===== config.mk =====
export PLATFORM = asap7
export DESIGN_NAME = alu_seq_flat
export DESIGN_NICKNAME = d
export VERILOG_FILES = /design/src/rtl/alu_pkg.sv /design/src/rtl/alu_seq_if.sv /design/src/rtl/alu_iter_md.sv /design/src/rtl/alu_seq.sv /design/src/flat_wrapper.sv
export SDC_FILE = /design/constraint.sdc
export NUM_CORES = 1
export LEC_CHECK = 0
export ABC_CLOCK_PERIOD_IN_PS = 930
export BUFFER_PORTS_ARGS = -buffer_cell BUFx2_ASAP7_75t_R
export CAP_MARGIN = 5
export CORE_AREA = 1.2 1.2 17 17.2
export CORNER = TC
export CTS_CLUSTER_DIAMETER = 5
export DETAILED_ROUTE_END_ITERATION = 16
export DIE_AREA = 0 0 18.2 18.4
export GPL_ROUTABILITY_DRIVEN = 0
export PLACE_DENSITY = 0.81
export SYNTH_ARGS = -nofsm -noshare
export SYNTH_HDL_FRONTEND = slang
export SYNTH_SLANG_ARGS = --single-unit

===== constraint.sdc =====
# times in ps, capacitances in fF
create_clock -name clk -period 930 [get_ports clk]
set_input_delay 46.5 -clock clk [delete_from_list [all_inputs] [get_ports clk]]
set_output_delay 46.5 -clock clk [all_outputs]
set_load 0.5 [all_outputs]

===== src/rtl/alu_pkg.sv =====
// -----------------------------------------------------------------------------
// alu_pkg
// Shared definitions for the sequential ALU (alu_seq) and its iterative
// multiply/divide datapath (alu_iter_md).
//   - op_e     : operation codes presented on the op port
//   - IDLE/ITER/DONE : handshake FSM state encodings
//   - CC_*     : bit positions inside the 4-bit condition-code word
//   - pack_cc  : assembles N/Z/C/V into a condition-code word
// -----------------------------------------------------------------------------
package alu_pkg;

  typedef enum logic [3:0] {
    OP_ADD  = 4'd0,
    OP_SUB  = 4'd1,
    OP_AND  = 4'd2,
    OP_OR   = 4'd3,
    OP_XOR  = 4'd4,
    OP_SHL  = 4'd5,
    OP_SHR  = 4'd6,
    OP_SRA  = 4'd7,
    OP_MUL  = 4'd8,
    OP_DIVU = 4'd10,
    OP_REMU = 4'd11
  } op_e;

  localparam logic [1:0] IDLE = 2'd0;
  localparam logic [1:0] ITER = 2'd1;
  localparam logic [1:0] DONE = 2'd2;

  localparam int CC_N = 3;
  localparam int CC_Z = 2;
  localparam int CC_C = 1;
  localparam int CC_V = 0;

  function automatic logic [3:0] pack_cc(input logic n, input logic z,
                                         input logic c, input logic v);
    logic [3:0] cc;
    cc       = '0;
    cc[CC_N] = n;
    cc[CC_Z] = z;
    cc[CC_C] = c;
    cc[CC_V] = v;
    return cc;
  endfunction

endpackage


===== src/rtl/alu_seq_if.sv =====
// -----------------------------------------------------------------------------
// alu_seq_if
// Handshake/bus bundle between the issuing stage (master) and alu_seq (slave).
//   in_valid/in_ready   : operation handshake, op/a/b carried with it
//   out_valid/out_ready : result handshake, result/cc carried with it
//   busy                : an iterative operation is in progress
// -----------------------------------------------------------------------------
interface alu_seq_if #(
  parameter int WIDTH = 16
) ();

  logic             in_valid;
  logic             in_ready;
  logic [3:0]       op;
  logic [WIDTH-1:0] a;
  logic [WIDTH-1:0] b;
  logic             out_valid;
  logic             out_ready;
  logic [WIDTH-1:0] result;
  logic [3:0]       cc;
  logic             busy;

  modport master (
    output in_valid, op, a, b, out_ready,
    input  in_ready, out_valid, result, cc, busy
  );

  modport slave (
    input  in_valid, op, a, b, out_ready,
    output in_ready, out_valid, result, cc, busy
  );

endinterface


===== src/rtl/alu_iter_md.sv =====
// -----------------------------------------------------------------------------
// alu_iter_md
// Iterative datapath for the multi-cycle ALU operations. One step per clock,
// WIDTH steps per operation, sharing one iteration counter.
//   MUL  : unsigned shift-add, low WIDTH bits of the product
//   DIVU / REMU : unsigned restoring division (only when ALU_SEQ_DIV_EN is
//          defined; otherwise no divider logic exists)
// Ports:
//   clk, rst_n       : clock, asynchronous active-low reset
//   start            : load operands and begin (one-cycle pulse)
//   div_sel, rem_sel : (ALU_SEQ_DIV_EN only) select DIVU / REMU at start
//   a, b             : operands, sampled on the start edge
//   done             : high during the final step; res is valid then
//   res              : result of the final step
// -----------------------------------------------------------------------------
module alu_iter_md #(
  parameter int WIDTH = 16
) (
  input  logic             clk,
  input  logic             rst_n,
  input  logic             start,
`ifdef ALU_SEQ_DIV_EN
  input  logic             div_sel,
  input  logic             rem_sel,
`endif
  input  logic [WIDTH-1:0] a,
  input  logic [WIDTH-1:0] b,
  output logic             done,
  output logic [WIDTH-1:0] res
);

  import alu_pkg::*;

  localparam int W2 = 2 * WIDTH;
  localparam int CW = $clog2(WIDTH);
  localparam logic [CW-1:0] LAST = CW'(WIDTH - 1);

  logic              active_q, active_d;
  logic [CW-1:0]     cnt_q, cnt_d;
  logic [W2-1:0]     prod_q, prod_d;
  logic [WIDTH-1:0]  opnd_q, opnd_d;
  logic [WIDTH:0]    add_sum;
  logic [W2-1:0]     mul_next;
  logic [W2-1:0]     step_next;
`ifdef ALU_SEQ_DIV_EN
  logic              div_q, div_d;
  logic              rem_q, rem_d;
  logic [WIDTH:0]    trial;
  logic [W2-1:0]     div_next;
`endif

  // One shift-add multiply step on {hi, lo}: lo starts as the multiplier and
  // is consumed from bit 0 while the partial product grows into hi. The carry
  // of the add is kept by shifting the whole (WIDTH+1)-bit sum back in.
  always_comb begin
    add_sum  = {1'b0, prod_q[W2-1:WIDTH]} + (prod_q[0] ? {1'b0, opnd_q} : '0);
    mul_next = {add_sum, prod_q[WIDTH-1:1]};
  end

`ifdef ALU_SEQ_DIV_EN
  // One restoring-division step on {remainder, quotient}: shift left, try to
  // subtract the divisor, keep the difference and set the quotient bit if it
  // did not go negative. A zero divisor naturally yields an all-ones quotient
  // and leaves the dividend as the remainder.
  always_comb begin
    trial    = prod_q[W2-1:WIDTH-1] - {1'b0, opnd_q};
    div_next = trial[WIDTH] ? {prod_q[W2-2:0], 1'b0}
                            : {trial[WIDTH-1:0], prod_q[WIDTH-2:0], 1'b1};
  end
`endif

  always_comb begin
`ifdef ALU_SEQ_DIV_EN
    step_next = div_q ? div_next : mul_next;
`else
    step_next = mul_next;
`endif
  end

  // Load on start, otherwise step while active. done and res are taken from
  // the step being computed so the caller can register the answer on the
  // same edge that completes the last iteration.
  always_comb begin
    active_d = active_q;
    cnt_d    = cnt_q;
    prod_d   = prod_q;
    opnd_d   = opnd_q;
    done     = 1'b0;
`ifdef ALU_SEQ_DIV_EN
    div_d    = div_q;
    rem_d    = rem_q;
`endif
    if (start) begin
      active_d = 1'b1;
      cnt_d    = '0;
      prod_d   = {{WIDTH{1'b0}}, b};
      opnd_d   = a;
`ifdef ALU_SEQ_DIV_EN
      div_d    = div_sel | rem_sel;
      rem_d    = rem_sel;
      if (div_sel | rem_sel) begin
        prod_d = {{WIDTH{1'b0}}, a};
        opnd_d = b;
      end
`endif
    end else if (active_q) begin
      prod_d = step_next;
      cnt_d  = cnt_q + CW'(1);
      if (cnt_q == LAST) begin
        done     = 1'b1;
        active_d = 1'b0;
      end
    end
  end

  always_comb begin
`ifdef ALU_SEQ_DIV_EN
    res = rem_q ? step_next[W2-1:WIDTH] : step_next[WIDTH-1:0];
`else
    res = step_next[WIDTH-1:0];
`endif
  end

  always_ff @(posedge clk or negedge rst_n) begin
    if (!rst_n) begin
      active_q <= 1'b0;
      cnt_q    <= '0;
      prod_q   <= '0;
      opnd_q   <= '0;
`ifdef ALU_SEQ_DIV_EN
      div_q    <= 1'b0;
      rem_q    <= 1'b0;
`endif
    end else begin
      active_q <= active_d;
      cnt_q    <= cnt_d;
      prod_q   <= prod_d;
      opnd_q   <= opnd_d;
`ifdef ALU_SEQ_DIV_EN
      div_q    <= div_d;
      rem_q    <= rem_d;
`endif
    end
  end

endmodule


===== src/rtl/alu_seq.sv =====
// -----------------------------------------------------------------------------
// alu_seq
// Registered, handshaked ALU. Single-cycle ops (ADD..SRA) complete on the
// accept edge; MUL (and DIVU/REMU when ALU_SEQ_DIV_EN is defined) run for
// WIDTH cycles in alu_iter_md. Undefined ops return 0 with only Z set.
// Optional feature macro: ALU_SEQ_DIV_EN (enables DIVU=10, REMU=11).
// Ports:
//   clk   : clock, all state on the rising edge
//   rst_n : asynchronous active-low reset
//   bus   : alu_seq_if slave modport - in_valid/in_ready/op/a/b,
//           out_valid/out_ready/result/cc, busy
// -----------------------------------------------------------------------------
module alu_seq #(
  parameter int WIDTH = 16
) (
  input  logic       clk,
  input  logic       rst_n,
  alu_seq_if.slave   bus
);

  import alu_pkg::*;

  localparam int SHW = $clog2(WIDTH);
  localparam logic [WIDTH-1:0] WIDTH_V = WIDTH'(WIDTH);

  logic [1:0]       state_q, state_d;
  logic [WIDTH-1:0] result_q, result_d;
  logic [3:0]       cc_q, cc_d;

  logic             in_ready;
  logic             fire;
  logic             iter_op;
  logic             iter_start;
  logic             iter_done;
  logic [WIDTH-1:0] iter_res;

  logic [WIDTH:0]   sum;
  logic [WIDTH:0]   dif;
  logic             shift_oor;
  logic [SHW-1:0]   shamt;
  logic [WIDTH-1:0] alu_res;
  logic             alu_c;
  logic             alu_v;
  logic [3:0]       alu_cc;

  // A finished result may be replaced in the same cycle it is consumed,
  // giving one single-cycle op per clock.
  assign in_ready      = (state_q == IDLE) | ((state_q == DONE) & bus.out_ready);
  assign fire          = bus.in_valid & in_ready;
  assign bus.in_ready  = in_ready;
  assign bus.out_valid = (state_q == DONE);
  assign bus.busy      = (state_q == ITER);
  assign bus.result    = result_q;
  assign bus.cc        = cc_q;

  always_comb begin
`ifdef ALU_SEQ_DIV_EN
    iter_op = (bus.op == OP_MUL) | (bus.op == OP_DIVU) | (bus.op == OP_REMU);
`else
    iter_op = (bus.op == OP_MUL);
`endif
  end

  // Single-cycle datapath. Shift amounts of WIDTH or more fall outside the
  // barrel shifter and are handled explicitly.
  always_comb begin
    sum       = {1'b0, bus.a} + {1'b0, bus.b};
    dif       = {1'b0, bus.a} - {1'b0, bus.b};
    shift_oor = (bus.b >= WIDTH_V);
    shamt     = bus.b[SHW-1:0];
    alu_res   = '0;
    alu_c     = 1'b0;
    alu_v     = 1'b0;
    case (bus.op)
      OP_ADD: begin
        alu_res = sum[WIDTH-1:0];
        alu_c   = sum[WIDTH];
        alu_v   = (bus.a[WIDTH-1] == bus.b[WIDTH-1]) &&
                  (sum[WIDTH-1] != bus.a[WIDTH-1]);
      end
      OP_SUB: begin
        alu_res = dif[WIDTH-1:0];
        alu_c   = ~dif[WIDTH];
        alu_v   = (bus.a[WIDTH-1] != bus.b[WIDTH-1]) &&
                  (dif[WIDTH-1] != bus.a[WIDTH-1]);
      end
      OP_AND: alu_res = bus.a & bus.b;
      OP_OR:  alu_res = bus.a | bus.b;
      OP_XOR: alu_res = bus.a ^ bus.b;
      OP_SHL: alu_res = shift_oor ? '0 : (bus.a << shamt);
      OP_SHR: alu_res = shift_oor ? '0 : (bus.a >> shamt);
      OP_SRA: alu_res = shift_oor ? {WIDTH{bus.a[WIDTH-1]}}
                                  : WIDTH'($signed(bus.a) >>> shamt);
      default: alu_res = '0;
    endcase
    alu_cc = pack_cc(alu_res[WIDTH-1], (alu_res == '0), alu_c, alu_v);
  end

  // Handshake FSM. Results and flags are only written on completion, so DONE
  // holds them steady for as long as the consumer stalls.
  always_comb begin
    state_d    = state_q;
    result_d   = result_q;
    cc_d       = cc_q;
    iter_start = 1'b0;
    case (state_q)
      ITER: begin
        if (iter_done) begin
          state_d  = DONE;
          result_d = iter_res;
          cc_d     = pack_cc(iter_res[WIDTH-1], (iter_res == '0), 1'b0, 1'b0);
        end
      end
      default: begin
        if (fire) begin
          if (iter_op) begin
            state_d    = ITER;
            iter_start = 1'b1;
          end else begin
            state_d  = DONE;
            result_d = alu_res;
            cc_d     = alu_cc;
          end
        end else if ((state_q == DONE) && bus.out_ready) begin
          state_d = IDLE;
        end
      end
    endcase
  end

  always_ff @(posedge clk or negedge rst_n) begin
    if (!rst_n) begin
      state_q  <= IDLE;
      result_q <= '0;
      cc_q     <= '0;
    end else begin
      state_q  <= state_d;
      result_q <= result_d;
      cc_q     <= cc_d;
    end
  end

  alu_iter_md #(
    .WIDTH(WIDTH)
  ) u_iter_md (
    .clk     (clk),
    .rst_n   (rst_n),
    .start   (iter_start),
`ifdef ALU_SEQ_DIV_EN
    .div_sel (bus.op == OP_DIVU),
    .rem_sel (bus.op == OP_REMU),
`endif
    .a       (bus.a),
    .b       (bus.b),
    .done    (iter_done),
    .res     (iter_res)
  );

endmodule

===== src/flat_wrapper.sv =====
// flat-port wrapper written by rule: the top's interface ports become plain ports
module alu_seq_flat import alu_pkg::*;
#(
  parameter int WIDTH = 16
)
  (clk, rst_n, bus_in_valid, bus_op, bus_a, bus_b, bus_out_ready, bus_in_ready, bus_out_valid, bus_result, bus_cc, bus_busy);
  alu_seq_if #(.WIDTH(WIDTH)) bus_i ();
  input  logic clk;
  input  logic rst_n;
  input wire logic [$bits(bus_i.in_valid)-1:0] bus_in_valid;
  input wire logic [$bits(bus_i.op)-1:0] bus_op;
  input wire logic [$bits(bus_i.a)-1:0] bus_a;
  input wire logic [$bits(bus_i.b)-1:0] bus_b;
  input wire logic [$bits(bus_i.out_ready)-1:0] bus_out_ready;
  output wire logic [$bits(bus_i.in_ready)-1:0] bus_in_ready;
  output wire logic [$bits(bus_i.out_valid)-1:0] bus_out_valid;
  output wire logic [$bits(bus_i.result)-1:0] bus_result;
  output wire logic [$bits(bus_i.cc)-1:0] bus_cc;
  output wire logic [$bits(bus_i.busy)-1:0] bus_busy;
  assign bus_i.in_valid = bus_in_valid;
  assign bus_i.op = bus_op;
  assign bus_i.a = bus_a;
  assign bus_i.b = bus_b;
  assign bus_i.out_ready = bus_out_ready;
  assign bus_in_ready = bus_i.in_ready;
  assign bus_out_valid = bus_i.out_valid;
  assign bus_result = bus_i.result;
  assign bus_cc = bus_i.cc;
  assign bus_busy = bus_i.busy;
  alu_seq #(.WIDTH(WIDTH)) u_core (.clk(clk), .rst_n(rst_n), .bus(bus_i));
endmodule

==> summary by stage, run 1 <==
Clock network
The clock latency at the later pin of the worst-skew pair is ~64 ps. The TritonCTS clock tree is done. The clock-pin transition on the worst setup and hold timing paths is around 24 ps.

Counting along the longest clock path gives a buffer depth of 2. The root buffer cell chosen for the clock tree is BUFx4_ASAP7_75t_R. The clock buffer count from CTS is 9.

The CTS H-tree depth is 3. In this run the post-CTS setup repair buffer count came out at 0. The cts-stage hold buffer count is 0. The CTS sink count is 74. The count of cells resized by post-cts repair is 0.

Drt
Once detail routing completed, the nets flagged for antenna violations numbered 0. The number of DRC markers in iteration 0 is ~390. The ratio of routed vias to standard cells is around 8.7. The total length of routed wires is ~3.3 mm. The total iterations of the first detailed-routing run is 4. The average wire per standard cell is between 2 and 3 um.

The number of design rule violations left after detail routing is 0. The routed layout has approximately 11000 vias.

Power and ir drop
The switching share of total power is 0.415. The total power draw is a little over 0.0008 W. Summed over all cells, the static leakage comes to between 90 and 100 nW.

VDD sags by at most approximately 0.0038 V. The switching power is 0.000341 W. The power per cell area is a little under 6000 nW/um^2. The internal power is 0.000480 W. Of the total power, registers draw 0.266. The share of total power dissipated in combinational logic is 0.655. The portion of total power attributed to the clock network is 0.079.

Setup path
The setup check on the worst reg-to-reg path leaves a slack of between 300 and 400 ps. The critical register-to-register path startpoint is u_core.u_iter_md.prod_q[0]. For the worst setup path, the data arrival time is between 600 and 700 ps. The startpoint-to-endpoint class of the critical path is reg -> reg. STA classifies the critical path startpoint as a flip-flop. STA classifies the critical path endpoint as a flip-flop.

The count of cells along the worst register-to-register path is 16. The worst register-to-register path ends at u_core.u_iter_md.prod_q[30]. For the worst setup path, the data required time is 977 ps. The largest fanout on the critical path is 10.

Synth
The number of synthesized register bits is 74. The number of warnings issued by yosys is 1. The cell area after technology mapping is about 140 um^2. The sequential share of the synthesized area is 0.207.

In the synthesized netlist, the number of instances is between 1000 and 1500. Each instance of the synthesized netlist takes up on average ~0.12 um^2. After synthesis, the share of flip-flops with an asynchronous set or reset is 1.00.

The synthesized netlist contains 49 unique library cells. The most used flip-flop cell after synthesis is DFFASRHQNx1_ASAP7_75t_R.

Timing
The clock period could shrink to ~630 ps. In the finished design, the share of the clock period the worst path needs comes to 0.677. Setup violations remaining at the end of the flow were counted as 0.

The number of max-slew violations in the final report was 0. The count of final hold-check violations is 0. For the pin with the worst max-slew slack, the measured transition is ~240 ps. Derived from the worst setup path, the maximum achievable clock frequency is 1590 MHz. The worst pin sits at a relative slew slack of 0.247. Setup total negative slack on the finished layout was measured at 0 ps.

Setup repair after global routing left no endpoint under its margin. Across the routed clock network, the largest skew measured is a little over 5 ps.

Finish
The area occupied by multi-input gates is 94.3 um^2. The number of inserted diodes is 0. Of the cells placed in the final design, the portion with a size suffix greater than 1 is 0.381. After routing the design area is between 100 and 150 um^2. After the last flow step, the layout net total stands at 1214.

The combined flip-flop and latch cell area is 28.1 um^2. The number of fill cells is 1303. The area growth from synthesis to layout is 3.55%.

Die
The overall die height is between 15 and 20 um. The region available for standard cell placement spans approximately 250 um^2. In this run the core area contains 58 standard-cell rows. The horizontal extent of the die is ~18 um. The initial core utilization is 0.551. 63 I/O pins were placed. The floorplan step defined a die boundary enclosing between 300 and 400 um^2.

GRT
The overall routing resource usage is 0.115. After global routing the overflow that remains totals 0. The via count of the first global-routing pass is slightly below 10000.

The first global-routing pass estimated 5.08 mm of wire. The maximum number of pins on one net before global-route repair is 75.

Placed design
After detailed placement, the total cell area comes to around 140 um^2. The final HPWL from detailed placement is between 2 and 2.5 mm. The count of buffers inserted at the top-level ports is 62.

Worst hold path
The worst hold path class is in -> reg. The path with the worst hold slack has its endpoint at u_core.u_iter_md.prod_q[14]. The cell count of the worst hold path is 2. The startpoint identified for the worst hold timing path is bus_b[14].

Run
The number of violations of the max-capacitance limit is 0.

Outcome
The run finished with clean final reports.
[metal layers]
layer | vias up | global-route usage | wire (um) | part of all wire
M3 | 899 | 0.233 | 1590 | 0.49
M1 | 4084 | - | - | -
M6 | 0 | 0 | 0 | 0
M2 | 6145 | 0.286 | 1110 | 0.34
M5 | 0 | 0.0191 | 69 | 0.021
M7 | - | 0 | 0 | 0
M4 | 64 | 0.0216 | 489 | 0.15
[cells in the final DEF, fill, tap and decap left out, drive strengths merged, types with 19 or more instances in the layout]
cell	n
AO21	107
INV	107
OA211	101
NAND2	81
BUF	81
DFFASRHQN	74
TIEHI	74
AND2	50
NOR2	47
OA21	47
OR3	46
MAJ	39
XNOR2	36
OR2	33
AND3	24
OR4	24
OAI21	19
[worst max-delay path by stage]
stage               cells past startpoint  slack (ps)                  startpoint                     endpoint
floorplan                              21         185  u_core.u_iter_md.prod_q[0]  u_core.u_iter_md.prod_q[30]
finish                                 16         300  u_core.u_iter_md.prod_q[0]  u_core.u_iter_md.prod_q[30]
detailed placement                     12         296                    bus_b[2]             u_core.bus.cc[2]
global placement                       12         305                    bus_b[2]             u_core.bus.cc[2]
CTS                                    16         304  u_core.u_iter_md.prod_q[0]  u_core.u_iter_md.prod_q[30]
global route                           16         281  u_core.u_iter_md.prod_q[0]  u_core.u_iter_md.prod_q[30]
[cell usage after synthesis (all sizes together) (24+ instances only)]
cell / n / share of area
OR2: 33 / 0.021
MAJ: 39 / 0.038
DFFASRHQN: 74 / 0.21
OA21: 47 / 0.035
AO21: 107 / 0.069
OA211: 101 / 0.087
OR4: 24 / 0.018
BUF: 106 / 0.063
INV: 104 / 0.034
NOR2: 47 / 0.030
AND2: 50 / 0.032
OR3: 46 / 0.030
XNOR2: 36 / 0.043
AND3: 24 / 0.015
NAND2: 81 / 0.052
[state kept, by name (all words and copies together), names as in the netlist]
signal and flops:
u_core.bus.cc 4, u_core.bus.result 15, u_core.state_q 2, u_core.u_iter_md.active_q 1
u_core.u_iter_md.cnt_q 4, u_core.u_iter_md.opnd_q 16, u_core.u_iter_md.prod_q 32
[power by group through the flow]
| stage | registers [W] | clock network, W | logic [W] |
|---|---|---|---|
| floorplan | 0.000198 | 0 | 0.000510 |
| global placement | 0.000220 | 0 | 0.000528 |
| detailed placement | 0.000220 | 0 | 0.000534 |
| CTS | 0.000218 | 0.0000651 | 0.000536 |
| global route | 0.000222 | 0.0000679 | 0.000562 |
| finish | 0.000218 | 0.0000652 | 0.000538 |
[critical path, cell delays in order, from the launching register on]
cell,delay (ps)
DFFASRHQNx1_ASAP7_75t_R,80
OR3x1_ASAP7_75t_R,25
INVx1_ASAP7_75t_R,14
FAx1_ASAP7_75t_R,59
INVx1_ASAP7_75t_R,27
FAx1_ASAP7_75t_R,45
AO221x1_ASAP7_75t_R,39
OA22x2_ASAP7_75t_R,39
AO21x2_ASAP7_75t_R,34
OR3x1_ASAP7_75t_R,18
AND5x1_ASAP7_75t_R,44
OA222x2_ASAP7_75t_R,38
AO221x1_ASAP7_75t_R,30
AND4x2_ASAP7_75t_R,44
AO22x1_ASAP7_75t_R,29
AO31x2_ASAP7_75t_R,22
AO32x1_ASAP7_75t_R,23
[final cells by class]
class / count / share of cell area
inverters: 104 / 0.0327
tie cells: 74 / 0.0231
flip-flops and latches: 74 / 0.200
well taps: 116 / 0.0241
clock buffers: 13 / 0.0110
repair buffers: 68 / 0.0359
clock inverters: 3 / 0.00177
multi-input cells: 839 / 0.672
[logic make-up (layout without fill, tap and decap cells)]
group | after synthesis | in the layout | synth area share
compound gates | 409 | 409 | 0.365
simple gates | 333 | 333 | 0.223
buf+inv | 210 | 188 | 0.0973
flops | 74 | 74 | 0.207
xor+xnor | 54 | 54 | 0.0641
fa+ha+maj | 43 | 43 | 0.0438
other cells | 1 | 74 | 0.000323
[through the flow]
step,hold WS (ps),setup slack (ps),cells,utilization
5_1_grt,12.9,281,1291,0.570
6_report,16.3,300,1291,0.570
3_3_place_gp,57.1,305,1275,0.563
3_5_place_dp,57.8,296,1275,0.563
2_1_floorplan,25.3,185,1197,-
4_1_cts,13.7,304,1291,0.570
(Power assumes the default switching activity.)
==> inputs of run 2 (changes only) <==
--- a/config.mk
+++ b/config.mk
@@ -5,7 +5,7 @@
 export SDC_FILE = /design/constraint.sdc
 export NUM_CORES = 1
 export LEC_CHECK = 0
-export ABC_CLOCK_PERIOD_IN_PS = 930
+export ABC_CLOCK_PERIOD_IN_PS = 610
 export BUFFER_PORTS_ARGS = -buffer_cell BUFx2_ASAP7_75t_R
 export CAP_MARGIN = 5
 export CORE_AREA = 1.2 1.2 17 17.2
==> constraint.sdc (replaced) <==
# times in ps, capacitances in fF
create_clock -name clk -period 610 [get_ports clk]
set_input_delay 30.5 -clock clk [delete_from_list [all_inputs] [get_ports clk]]
set_output_delay 30.5 -clock clk [all_outputs]
set_load 0.5 [all_outputs]
==> summary by stage, run 2 (synthesis results as in run 1) <==
Outcome
The flow ran to the end, and the final reports show no timing, DRC or antenna violations.

Worst hold path
The worst hold path class is in -> reg. The end of the worst hold path is u_core.u_iter_md.prod_q[8]. The worst hold path passes through 2 cells.

In this run the most critical hold path is launched from bus_b[8].

Timing
Setup repair after global routing left no endpoint under its margin. The count of final hold-check violations is 0. In this run the tightest slew margin relative to its limit is 0.236. At the pin with the least slew margin, the transition time is between 200 and 250 ps. The number of max-slew violations in the final report is 0. The final period demand of the worst path is about 580 ps.

Dividing the final minimum period by the clock period gives 0.957. Setup violations remaining at the end of the flow were counted as 0. Derived from the worst setup path, the maximum achievable clock frequency is between 1500 and 2000 MHz. The clock arrives with between 4 and 5 ps of skew.

GRT
Entering global routing, the biggest net connects 75 pins. The via count of the first global-routing pass is between 9000 and 10000. The first-pass GRT wire length is 5.06 mm. For this run the aggregate overflow at the end of global routing stands at 0. The overall routing resource usage is 0.116.

Finish
The number of flip-flops in the largest register is 32. The library cell used most frequently in the layout, excluding fill and tap cells, is AO21x1_ASAP7_75t_R. The layout has about 1300 filler cells. The layout cell share with drive strength beyond 1 is 0.391. The count of cells in the finished layout, fillers not included, comes to ~1300. Relative to the synthesized area, the layout overhead comes to 4.60%. The number of inserted diodes is 0.

The largest register by flop count is u_core.u_iter_md.prod_q. In the layout the commonest cells are 106 x AO21x1_ASAP7_75t_R, 102 x INVx1_ASAP7_75t_R, 101 x OA211x2_ASAP7_75t_R. The number of nets in the final layout is between 1000 and 1500. The core occupancy in the finished layout is 0.576.

Drt
The number of routed nets with antenna violations is 0. The ratio of routed vias to standard cells is about 8.6. Across all layers, the routed design uses 11300 vias. The number of DRC markers in iteration 0 is between 400 and 500. After detailed routing, the average wire length per cell comes to 2.52 um. The number of design rule violations left after detail routing is 0.

The total iterations of the first detailed-routing run is 4. After detailed routing, the total wire length is 3.29 mm.

Setup path
The startpoint identified for the worst register-to-register timing path is u_core.u_iter_md.prod_q[0]. The critical path in this run is classified as reg -> reg. The worst setup path is launched from a flip-flop. The worst setup path is captured at a flip-flop. The capturing point of the worst reg2reg path is u_core.u_iter_md.prod_q[30]. Setup slack on the worst reg-to-reg path comes out at about 26 ps. In this run the worst path has a maximum fanout of 48.

At the worst endpoint, the arrival time is ~630 ps. Measured in cells, the most critical reg-to-reg path has a length of 14. The data required time at the worst endpoint is around 660 ps.

Run
The number of violations of the max-capacitance limit is 0.

Clock network
CTS built an H-tree with a depth of 3. Counting along the longest clock path gives a buffer depth of 2. Clock-pin slew was measured on the worst setup and hold paths at 23 ps. The total setup buffers inserted after CTS is 0. The tree built by TritonCTS fans out to 74 sinks. Counting the buffers created by CTS gives 9.

The clock latency at the later pin of the worst-skew pair is approximately 65 ps. TritonCTS built the clock tree. The clock root buffer master is BUFx4_ASAP7_75t_R.

Placed design
The instance count after placement with tap cells included is 1284. The final HPWL from detailed placement is approximately 2.5 mm. The count of buffers inserted at the top-level ports is 62.

Power and ir drop
The largest voltage drop on the vdd net is 0.00446 V. Of the total power, the clock network draws 0.080. The switching power is about 0.00052 W. In this run the power density over the cells is between 8000 and 9000 nW/um^2. The share of total power dissipated in combinational logic is 0.656.

The register share of total power is 0.264. Of the total power, the share spent switching nets is 0.412. The leakage power is 99.5 nW. The internal power is around 0.00074 W.

The total power draw is 0.00126 W.

Die
The floorplan row count is just under 60. The floorplan core area is 246 um^2. The die area is around 330 um^2. The number of primary I/O pins is 63. The overall die height is 18.4 um. The horizontal extent of the die is around 18 um. The initial core utilization is 0.551.
==> run 2: cell count changes in the layout (fill, tap and decap cells not counted), sizes merged <==
cell  previous run  this run
BUF             81        97
INV            107       105
==> run 2: layer usage <==
metal,global-route usage,share of wire,up-vias,wire [um]
M7,0,0,-,0
M6,0,0,0,0
M5,0.0228,0.020,0,67
M4,0.0272,0.16,64,512
M3,0.234,0.49,958,1620
M2,0.281,0.33,6133,1090
M1,-,-,4112,-
==> run 2: worst max-delay path by stage <==
| stage | start | endpoint | slack, ps | cells after the start |
|---|---|---|---|---|
| final | u_core.u_iter_md.prod_q[0] | u_core.u_iter_md.prod_q[30] | 26 | 14 |
| after global routing | u_core.u_iter_md.prod_q[0] | u_core.u_iter_md.prod_q[30] | 6 | 14 |
| after CTS | u_core.u_iter_md.prod_q[0] | u_core.u_iter_md.prod_q[30] | 10 | 14 |
| after detailed placement | u_core.u_iter_md.prod_q[0] | u_core.u_iter_md.prod_q[30] | 10 | 14 |
| after global placement | u_core.u_iter_md.prod_q[0] | u_core.u_iter_md.prod_q[30] | 23 | 14 |
| after floorplan | u_core.u_iter_md.prod_q[0] | u_core.u_iter_md.prod_q[30] | -59 | 21 |
==> run 2: cell type report <==
class / instances / area (um^2) / share of cell area
tie: 74 / 3.24 / 0.0228
inverter: 104 / 4.59 / 0.0324
multi-input combinational: 839 / 94.4 / 0.665
sequential: 74 / 28.1 / 0.198
timing repair buffer: 84 / 6.43 / 0.0453
tap: 116 / 3.38 / 0.0239
clock buffer: 13 / 1.68 / 0.0118
clock inverter: 1 / 0.0729 / 0.000514
==> run 2: power by group through the flow <==
| stage | Clock, W | Sequential (W) | Combinational [W] |
|---|---|---|---|
| 6_report | 0.000101 | 0.000333 | 0.000829 |
| 3_5_place_dp | 0 | 0.000336 | 0.000823 |
| 3_3_place_gp | 0 | 0.000335 | 0.000810 |
| 5_1_grt | 0.000106 | 0.000338 | 0.000866 |
| 2_1_floorplan | 0 | 0.000303 | 0.000795 |
| 4_1_cts | 0.000101 | 0.000332 | 0.000826 |
==> run 2: critical path, stage by stage (launching register included) <==
cell,delay (ps)
DFFASRHQNx1_ASAP7_75t_R,75
BUFx4f_ASAP7_75t_R,51
NOR2x1_ASAP7_75t_R,32
FAx1_ASAP7_75t_R,48
AO221x1_ASAP7_75t_R,35
OA22x2_ASAP7_75t_R,40
AO21x2_ASAP7_75t_R,34
OR3x1_ASAP7_75t_R,18
AND5x1_ASAP7_75t_R,43
OA222x2_ASAP7_75t_R,38
AO221x1_ASAP7_75t_R,29
AND4x2_ASAP7_75t_R,45
AO22x2_ASAP7_75t_R,28
AO31x2_ASAP7_75t_R,20
AO32x1_ASAP7_75t_R,24
==> run 2: stage by stage <==
step	setup slack [ps]	instance area (um^2)	hold WS [ps]	TNS, ps
finish	26.0	142	3.94	0
global route	5.74	142	0.613	0
CTS	10.2	142	1.07	0
detailed placement	10.4	140	57.5	0
global placement	22.6	140	56.8	0
floorplan	-58.9	140	9.34	-109
==> run 2: repair_timing <==
item	CTS	global route
hold endpoints to repair	7	0
resized for setup	0	2
endpoints found under the setup margin	0	1
hold buffers	7	0
